File: config.mk
export PLATFORM = ihp-sg13g2
export DESIGN_NAME = fetch_stage
export DESIGN_NICKNAME = d
export VERILOG_FILES = /design/src/rtl/fetch_stage.sv
export SDC_FILE = /design/constraint.sdc
export NUM_CORES = 1
export LEC_CHECK = 0
export BUFFER_PORTS_ARGS = -buffer_cell sg13g2_buf_2
export CAP_MARGIN = 20
export CORE_ASPECT_RATIO = 1.4
export CORE_UTILIZATION = 45
export CTS_BUF_LIST = sg13g2_buf_2
export DETAILED_ROUTE_END_ITERATION = 10
export PLACE_DENSITY_LB_ADDON = 0.08
export SKIP_CTS_REPAIR_TIMING = 1
export SYNTH_ARGS = -nofsm -noshare
export SYNTH_HDL_FRONTEND = slang
export SYNTH_SLANG_ARGS = --single-unit
File: constraint.sdc
create_clock -name clock -period 1.8 [get_ports clock]
set_clock_uncertainty 0.1 [all_clocks]
set_input_delay 0.09 -clock clock [delete_from_list [all_inputs] [get_ports clock]]
set_output_delay 0.09 -clock clock [all_outputs]
set_load 0.005 [all_outputs]
File: src/rtl/fetch_stage.sv
// fetch_stage -- instruction fetch plus the F/D pipeline latch.
//
// Holds the fetch PC, drives the instruction-memory address from it, and on
// each advancing edge captures the combinationally-read instruction word
// together with PC+1 into the F/D latch. The latched opcode and ALU-op fields
// are exposed as plain slices for the control decoder.
//
// Ports
//   clock, reset   rising-edge clock, synchronous active-high reset
//   stall          hold PC and F/D latch
//   redirect       load redirect_pc into PC and flush F/D to a bubble
//   redirect_pc    redirect target
//   address_imem   low IMEM_AW bits of pc (combinational)
//   q_imem         instruction word for address_imem, same cycle
//   pc             current fetch PC
//   fd_pc          PC+1 of the instruction held in F/D
//   fd_insn        latched instruction (NOP_INSN when a bubble)
//   fd_valid       1 = real instruction, 0 = bubble
//   fd_opcode      fd_insn[31:27]
//   fd_aluop       fd_insn[6:2]
module fetch_stage #(
  parameter logic [31:0] RESET_PC = 32'h0000_0000,
  parameter int          IMEM_AW  = 12,
  parameter logic [31:0] NOP_INSN = 32'h0000_0000
) (
  input  logic               clock,
  input  logic               reset,
  input  logic               stall,
  input  logic               redirect,
  input  logic [31:0]        redirect_pc,
  output logic [IMEM_AW-1:0] address_imem,
  input  logic [31:0]        q_imem,
  output logic [31:0]        pc,
  output logic [31:0]        fd_pc,
  output logic [31:0]        fd_insn,
  output logic               fd_valid,
  output logic [4:0]         fd_opcode,
  output logic [4:0]         fd_aluop
);

  logic [31:0] r_pc;
  logic [31:0] r_fd_pc;
  logic [31:0] r_fd_insn;
  logic        r_fd_valid;
  logic [31:0] w_pc_inc;

  // Word-addressed; the 32-bit add wraps naturally at 2^32.
  assign w_pc_inc = r_pc + 32'd1;

  // Priority: reset > redirect > stall > advance. A redirect flushes the
  // wrong-path word so exactly one bubble precedes the target instruction.
  always_ff @(posedge clock) begin
    if (reset) begin
      r_pc       <= RESET_PC;
      r_fd_insn  <= NOP_INSN;
      r_fd_pc    <= 32'd0;
      r_fd_valid <= 1'b0;
    end else if (redirect) begin
      r_pc       <= redirect_pc;
      r_fd_insn  <= NOP_INSN;
      r_fd_pc    <= 32'd0;
      r_fd_valid <= 1'b0;
    end else if (!stall) begin
      r_pc       <= w_pc_inc;
      r_fd_insn  <= q_imem;
      r_fd_pc    <= w_pc_inc;
      r_fd_valid <= 1'b1;
    end
  end

  // Upper PC bits are dropped: the memory aliases across its address space.
  assign address_imem = r_pc[IMEM_AW-1:0];
  assign pc           = r_pc;
  assign fd_pc        = r_fd_pc;
  assign fd_insn      = r_fd_insn;
  assign fd_valid     = r_fd_valid;
  // A bubble decodes as an R-type add of $0, which writes nothing.
  assign fd_opcode    = r_fd_insn[31:27];
  assign fd_aluop     = r_fd_insn[6:2];

endmodule

# == After elaboration in Yosys (flattened, before gate mapping) ==
# Cells that the tools add are included.
# op_classes
n_addsub,1
mux,2
reduce_logical,1
eq_ne,1
# op_table
cell,count
$mux 32,2
$add 32x1->32 const B,1
$ne 2x1->1 const B,1
$reduce_or 2->1,1
# totals
register_bits,97
output_inout_bits,119
elab_cells,9
in_bits,68

# == Logic depth before layout (Yosys ltp) ==
# Gate-level depths: netlist (run 1).
# logic_depth
ltp_word,3
ltp_mapped,7
ltp_nobuf,4

# == Least setup slack after synthesis (run 1) ==
# OpenSTA, ideal clock, no wires.
# synth_timing
kind,register to register
from,"reg r_pc[4], in the netlist pc[4]"
to,"reg r_pc[12], in the netlist pc[12]"
synth_period_minus_slack_ns,1.323
setup_slack_ns,0.477
setup_ns,0.130
n_path_buf,2
arrival_time_ns,1.093
required_ns,1.570
path_stages_with_launch,7
path_cell_list,dfrbpq_1 > buf_4 > nand4_1 > buf_1 > nor4_1 > mux2_1 > nor3_1
# synth_via
elab_chain_cells,3
# synth_lines
element,line_no,rtl
"start, declared",41,logic [31:0] r_pc;
"start signal, assigned",59,r_pc <= redirect_pc;
"start signal, assigned",64,r_pc <= w_pc_inc;
$add 32x1->32,48,assign w_pc_inc = r_pc + 32'd1;
$mux 32,63,end else if (!stall) begin
$mux 32,58,end else if (redirect) begin
# Every way passes these cells. The select of a mux whose other input is x is not followed.
# A chain may end at the register's enable or synchronous reset.

# == Worst setup path after layout (run 1) ==
# layout_timing
from,in stall
to,"reg r_pc[0], in the netlist pc[0]"
# layout_via
elab_chain_cells,1
# layout_lines
element,line_no,rtl
"start, declared",28,"input logic stall,"
$ne 2x1->1 (no source line),--,
# Every way passes these cells.

==> flow_summary.toml, run 1 <==
[clocking]
path_clk_slew_ns = 0.09
cts_tree = "built"
cts_root_buf = "buf_2"
clkLatencyLatePin_ns = 0.35
cts.sinks = 97
clockBufferDepth = 2
cts_buffers = 17
h-tree-depth = 4

[logic_synthesis]
synth_cell_types = 31
synth_top_cell_by_area = "dfrbpq_1"
yosys.cell_count.top_type = "nand2_1"
synth_comb_area_leader = "simple AND/OR/NAND/NOR gates"
netlist_top_cells_count = "109 x nand2_1, 97 x dfrbpq_1, 80 x a21oi_1"
synth_area_sq_um = 10200
synth_xor_area_share_pct = 2.56
yosys_warnings = 1
ys_seq_area_share_pct = 46.6
synth_top_area_share_pct = 46.6
synth_cells = 688
synth_compound_area_share_pct = 12.5
synth_simple_gate_area_share_pct = 29.0
ys.flop_type = "dfrbpq_1"
syn_avg_cell_area_sq_um = 14.8
muxShareOfSynthArea_pct = 0.533
ys_ff_latch = 97
synthTopCellsByArea = "dfrbpq_1 47%, nand2_1 7.8%, a21oi_1 7.1%, buf_1 5.0%, o21ai_1 4.4%"

[drt]
drc = 0
drt_pass1_iterations = 5
first_iter_violations = 372
routed_wl_um = 27200
routedWlPerCell_um = 25.2
ant_nets = 0
avgViaCountPerCell = 5.67
via_count = 6104

[grt]
antenna_found_initial = 0
overflow = 0
grt_pass1_vias = 5739
grt_first_pass_wirelength_um = 39500
grt_usage_pct = 10.0
grt_max_degree = 17

[die]
tap_cells = 0
die_w_um = 162
io-pin-count = 187
rows = 46
die_h_um = 213
dieArea_sq_um = 34600
core-area_sq_um = 22000
start_util_pct = 46.3

[pwr]
leakagePower_nw = 575
power_mw = 4.30
vdd_drop_max_uv = 7910
p_per_area_nw_per_um2 = 309

[timing]
drv_fanout = 1
tightest_slew_ns = 0.376
setup_ws_ns = 0.0866
setup_viol = 0
fin_crit_sh_pct = 95.2
timing_hold_violations_final = 0
finalMaxSlewViolations = 0
rsz0062_at_grt = "false"
min_period_ns = 1.71
slew-limit-headroom_pct = 85.0
fmax_mhz = 584
setup_tns_ns = 0

[hold_path]
hold_class = "in2reg"

[final_layout]
nNetsFinal = 1132
num-fill-cells = 1210
syn_to_final_growth_pct = 36.4
final_area_sq_um = 13900
multiInputGateArea_sq_um = 4550
drive_above_1_share_pct = 20.5
regArea_sq_um = 4750
antenna_cells = 0

[setup_path]
arrival_ns = 1.85
worst_setup_path_start_kind = "input pin"
crit_path_end_kind = "flop"
path_class = "in2reg"
required_ns = 1.93
cp_max_fo = 8

[placement]
hpwl_um = 21200
gp_congestion = 0.535
portBuffers = 186
placed_area_sq_um = 12500
dp_worst_setup_slack_ns = 0.187

[run]
maxCapViolCount = 0

[status]
violations = "fanout limit"
outcome = "finished, violations left"
-- sequential cells by signal (all words and copies together), names as in the netlist --
| name | flops |
|---|---|
| fd_insn | 32 |
| fd_pc | 32 |
| fd_valid | 1 |
| pc | 32 |
-- critical path, stage by stage --
cell	delay, ns
dlygate4sd3_1	0.36
buf_2	0.11
buf_2	0.13
buf_1	0.19
buf_1	0.16
buf_2	0.14
nor2b_1	0.12
nor3_1	0.05
a21oi_1	0.08
nor2_1	0.04
dlygate4sd3_1	0.39
-- power breakdown --
group	switching [mW]	internal, mW
clock network	0.495	0.210
registers	0.0573	2.99
logic	0.275	0.273
-- metal layers --
metal   track usage [%]  part of all wire (%)  vias up  wire length [um]
Metal5                0                 0.088        -                24
Metal4            0.221                   3.9        6              1070
Metal3             14.7                    41      203             11300
Metal2             26.4                    54     2788             14800
Metal1                -                     -     3107                 -
-- area by class of cell --
type | count | share of cell area (%)
clock buffer | 17 | 1.11
timing repair buffer | 355 | 25.7
multi-input combinational | 478 | 32.7
sequential | 97 | 34.1
inverter | 18 | 0.704
clock inverter | 15 | 0.587
tie | 97 | 5.06
-- cells by family (layout without fill, tap and decap cells) --
kind of cell / after synthesis / after routing
AOI/OAI and AO/OA: 137 / 137
xor gates and xnor gates: 18 / 18
muxes: 3 / 3
DFF: 97 / 97
buffers and inverters: 112 / 405
and+or+nand+nor: 320 / 320
other: 1 / 97
-- cell usage in the layout (no fill, tap or decap), types with 24 or more instances in the layout --
cell type,n
a21oi_1,80
buf_1,86
buf_2,215
dfrbpq_1,97
dlygate4sd3_1,71
inv_1,33
nand2_1,109
nand3_1,29
nand4_1,26
nor2_1,24
nor3_1,44
nor4_1,24
o21ai_1,49
tiehi,97
-- final timing paths --
path	start	end	slack (ns)	depth (start not counted)
worst max-delay path	stall	pc[0]	0.09	11
worst max register to register	pc[1]	pc[3]	0.14	7
worst min register to register	fd_insn[1]	fd_insn[1]	0.21	2
worst min-delay path	redirect_pc[11]	pc[11]	0.18	4
-- metrics by stage --
step           hold slack [ns]  utilization, %  instances
2_1_floorplan           0.0989               -        784
3_3_place_gp             0.171            56.8        974
3_5_place_dp             0.175            56.8        974
4_1_cts                 -0.222            57.9       1006
5_1_grt                  0.126            63.2       1077
6_report                 0.178            63.2       1077
No activity file was read; power rests on OpenSTA's default activity.
==> run 2, diff against run 1 <==
--- a/config.mk
+++ b/config.mk
@@ -8,11 +8,14 @@
 export BUFFER_PORTS_ARGS = -buffer_cell sg13g2_buf_2
 export CAP_MARGIN = 20
 export CORE_ASPECT_RATIO = 1.4
+export CORE_MARGIN = 25
 export CORE_UTILIZATION = 45
 export CTS_BUF_LIST = sg13g2_buf_2
 export DETAILED_ROUTE_END_ITERATION = 10
+export GPL_TIMING_DRIVEN = 0
 export PLACE_DENSITY_LB_ADDON = 0.08
 export SKIP_CTS_REPAIR_TIMING = 1
+export SKIP_LAST_GASP = 1
 export SYNTH_ARGS = -nofsm -noshare
 export SYNTH_HDL_FRONTEND = slang
 export SYNTH_SLANG_ARGS = --single-unit
==> flow_summary.toml, run 2 (synthesis gave the netlist of run 1 again) <==
[final_layout]
syn_to_final_growth_pct = 40.8
nNetsFinal = 1181
final_area_sq_um = 14400
antenna_cells = 0
fin_cells = 1126
final_common_cell = "buf_2"
layout_common_cells = "215 x buf_2, 126 x buf_1, 109 x nand2_1, 97 x tiehi, 90 x dfrbpq_1"
drive_above_1_share_pct = 21.5

[die]
core-area_sq_um = 22000
rows = 46
start_util_pct = 46.3
die_w_um = 177
io-pin-count = 187
die_h_um = 228
tap_cells = 0
dieArea_sq_um = 40400

[clocking]
cts_root_buf = "buf_2"
path_clk_slew_ns = 0.09
clockBufferDepth = 2
h-tree-depth = 4
cts_buffers = 17
clkLatencyLatePin_ns = 0.36
cts.sinks = 97
cts_tree = "built"

[setup_path]
rrSetupSlack_ns = 0.07
arrival_ns = 1.84
cp_num_buf_inv = 5
path_class = "reg2reg"
required_ns = 1.91
reg2reg_from = "pc[1]"
path_cells = "buf_4 > nand4_1 > nor4_2 > buf_4 > buf_8 > buf_8 > buf_4 > nand2_1 > a221oi_1"
cpMostUsedCell = "buf_4"
cpLargestDelayFamily = "buffers and inverters"
cp_max_fo = 8
crit_path_end_kind = "flop"
slowest_delay_ns = 0.24
r2r_cells = 9
r2r-end = "fd_pc[21]"
slowest_stage = "nor4_2"
worst_setup_path_start_kind = "flop"

[drt]
via_count = 6453
ant_nets = 0
avgViaCountPerCell = 5.73
routedWlPerCell_um = 28.5
drc = 0
routed_wl_um = 32100
first_iter_violations = 418
drt_pass1_iterations = 4

[pwr]
power_switching_mw = 0.874
leakagePower_nw = 551
p_seq_share_pct = 69.7
internal_power_mw = 3.49
vdd_drop_max_uv = 4980
power_mw = 4.36
clkPwrFrac_pct = 16.7
p_per_area_nw_per_um2 = 303
p_comb_share_pct = 13.6
swShare_pct = 20.0

[timing]
setup_viol = 0
tightest_slew_ns = 0.331
fin_crit_sh_pct = 96.2
slew-limit-headroom_pct = 86.8
drv_fanout = 1
timing_hold_violations_final = 0
fmax_mhz = 577
min_period_ns = 1.73
rsz0062_at_grt = "true"
setup_ws_ns = 0.0679
setup_tns_ns = 0
finalMaxSlewViolations = 0

[grt]
grt_usage_pct = 10.0
grt_pass1_vias = 5995
grt_first_pass_wirelength_um = 44300
overflow = 0
grt_max_degree = 17
antenna_found_initial = 0

[placement]
dp_worst_setup_slack_ns = -0.225
gp_congestion = 0.586
placed_area_sq_um = 13000
hpwl_um = 25300
portBuffers = 184
place_inst = 1021

[run]
maxCapViolCount = 0

[hold_path]
hold_class = "in2reg"
hold_end = "pc[22]"
hold_path_depth = 5
hp-start = "redirect"

[status]
violations = "fanout limit"
outcome = "finished, violations left"
## run 2: cell count changes in the layout (fill, tap and decap cells not counted), sizes merged
cell         before  now
dlygate4sd3      71   66
buf             301  355
## run 2: worst max-delay path by stage
stage / end / start / cells past startpoint / slack (ns)
6_report: fd_pc[21] / pc[1] / 9 / 0.07
5_1_grt: fd_pc[21] / pc[1] / 9 / -0.05
4_1_cts: fd_pc[21] / pc[0] / 9 / -0.28
3_5_place_dp: fd_pc[21] / pc[1] / 9 / -0.22
3_3_place_gp: pc[22] / pc[1] / 7 / 0.29
2_1_floorplan: pc[12] / pc[4] / 6 / 0.48
## run 2: final cells by class
type / count / area [sq um]
clock inverters: 15 / 81.6
repair buffers: 310 / 3220
tie cells: 97 / 704
clock buffers: 17 / 154
inverters: 18 / 98.0
fillers: 1202 / 7660
flip-flops and latches: 97 / 4760
multi-input cells: 478 / 4550
plain buffers: 94 / 802
## run 2: metal layers
metal,vias up,part of all wire (%),global-route usage [%],wire length (um)
Metal1,3219,-,-,-
Metal5,-,0.047,0,15
Metal3,300,42,15.2,13500
Metal2,2928,50,24.7,16100
Metal4,6,7.7,1.18,2490
## run 2: worst min-delay path, cell delays in order
cell and delay, ns:
buf_1 0.12, inv_1 0.06, buf_1 0.09, nor2_1 0.08, nor4_2 0.05
## run 2: through the flow
stage	util [%]	hold slack (ns)
2_1_floorplan	-	0.0989
3_3_place_gp	57.0	0.168
3_5_place_dp	58.8	0.173
4_1_cts	59.9	-0.220
5_1_grt	65.2	0.0648
6_report	65.2	0.0523
## run 2: power groups by stage
stage	combinational, mW	sequential, mW	clock (mW)
3_5_place_dp	0.495	3.11	0
5_1_grt	0.652	3.04	0.828
4_1_cts	0.498	3.03	0.750
6_report	0.594	3.04	0.726
2_1_floorplan	0.242	3.10	0
3_3_place_gp	0.466	3.10	0
==> run 3, diff against run 2 <==
--- a/config.mk
+++ b/config.mk
@@ -9,7 +9,7 @@
 export CAP_MARGIN = 20
 export CORE_ASPECT_RATIO = 1.4
 export CORE_MARGIN = 25
-export CORE_UTILIZATION = 45
+export CORE_UTILIZATION = 52
 export CTS_BUF_LIST = sg13g2_buf_2
 export DETAILED_ROUTE_END_ITERATION = 10
 export GPL_TIMING_DRIVEN = 0
==> flow_summary.toml, run 3 (synthesis gave the netlist of run 1 again) <==
[final_layout]
utilization_pct = 75.1
nNetsFinal = 1179
antenna_cells = 0
num-fill-cells = 872
regArea_sq_um = 4760
drive_above_1_share_pct = 21.6
final_common_cell = "buf_2"
multiInputGateArea_sq_um = 4550
syn_to_final_growth_pct = 40.7
layout_common_cells = "218 x buf_2, 120 x buf_1, 109 x nand2_1, 97 x tiehi, 93 x dfrbpq_1"

[drt]
avgViaCountPerCell = 6.02
drt_pass1_iterations = 5
first_iter_violations = 618
metal4_length_um = 3320
routed-wl-metal3_um = 13300
routedWlPerCell_um = 29.4
ant_nets = 0
routed_wl_um = 33100
via_count = 6767
drc = 0
wl_metal2_um = 16400

[setup_path]
arrival_ns = 1.87
cp_max_fo = 8
crit_path_end_kind = "flop"
required_ns = 1.92
path_class = "reg2reg"
worst_setup_path_start_kind = "flop"
r2r_cells = 10

[run]
maxCapViolCount = 0

[timing]
fmax_mhz = 571
slew-limit-headroom_pct = 86.3
setup_ws_ns = 0.0497
tightest_slew_ns = 0.343
finalMaxSlewViolations = 0
drv_fanout = 1
hold_slack_ns = 0.0488
min_period_ns = 1.75
setup_viol = 0
timing_hold_violations_final = 0
fin_crit_sh_pct = 97.2

[placement]
hpwl_um = 25400
portBuffers = 184
gp_congestion = 0.607
dp_worst_setup_slack_ns = -0.206

[clocking]
cts_root_buf = "buf_2"
h-tree-depth = 4
cts_tree = "built"
clkLatencyLatePin_ns = 0.36
clockBufferDepth = 2
cts.sinks = 97
path_clk_slew_ns = 0.09
cts_buffers = 17

[pwr]
vdd_drop_max_uv = 6560
power_mw = 4.35
leakagePower_nw = 391
p_per_area_nw_per_um2 = 303

[grt]
grt_max_degree = 17
grt_first_pass_wirelength_um = 44900
overflow = 0
grt_usage_pct = 11.3
grt_pass1_vias = 6147
antenna_found_initial = 0

[die]
die_h_um = 216
core-area_sq_um = 19100
rows = 43
io-pin-count = 187
dieArea_sq_um = 36300
start_util_pct = 53.4
tap_cells = 0
die_w_um = 168

[hold_path]
hold_class = "in2reg"
hold_path_depth = 5

[status]
outcome = "finished, violations left"
violations = "fanout limit"
## run 3: routing by layer
metal | vias up | share of wire [%] | track usage (%)
Metal4 | 14 | 10 | 1.50
Metal2 | 3106 | 50 | 29.0
Metal1 | 3214 | - | -
Metal5 | - | 0.082 | 0
Metal3 | 433 | 40 | 16.2
## run 3: final cells by class
cell class	count	share of cell area (%)
Timing Repair Buffer	308	22.3
Clock inverter	15	0.569
Tie cell	97	4.90
Multi-Input combinational cell	478	31.7
Inverter	18	0.683
Clock buffer	17	1.07
Sequential cell	97	33.2
Buffer	94	5.60
## run 3: stage by stage
stage | setup TNS, ns | std cells | cell area (sq um)
2_1_floorplan | 0 | 784 | 10900
4_1_cts | -4.04 | 1053 | 13200
6_report | 0 | 1124 | 14400
3_3_place_gp | 0 | 968 | 12600
3_5_place_dp | -4.68 | 1021 | 13000
5_1_grt | -0.0291 | 1124 | 14400
## run 3: path summary, 6_finish.rpt
path                  from  endpoint  slack, ns
setup / recovery     pc[2]    pc[26]       0.05
hold / removal    redirect    pc[22]       0.05
setup reg to reg     pc[2]    pc[26]       0.05
hold reg to reg   fd_valid  fd_valid       0.21
## run 3: worst max-delay path, stage by stage, from the launching register on
cell and delay [ns]:
dfrbpq_1 0.23, buf_4 0.12, nand4_1 0.12, buf_2 0.12
nor4_2 0.18, buf_4 0.14, buf_4 0.13, buf_8 0.10
buf_4 0.12, a21oi_1 0.10, nor4_2 0.16
## run 3: where the power goes
| group | internal, mW | switching [mW] |
|---|---|---|
| logic | 0.286 | 0.314 |
| clock network | 0.211 | 0.500 |
| registers | 2.99 | 0.0539 |
| total | 3.49 | 0.869 |
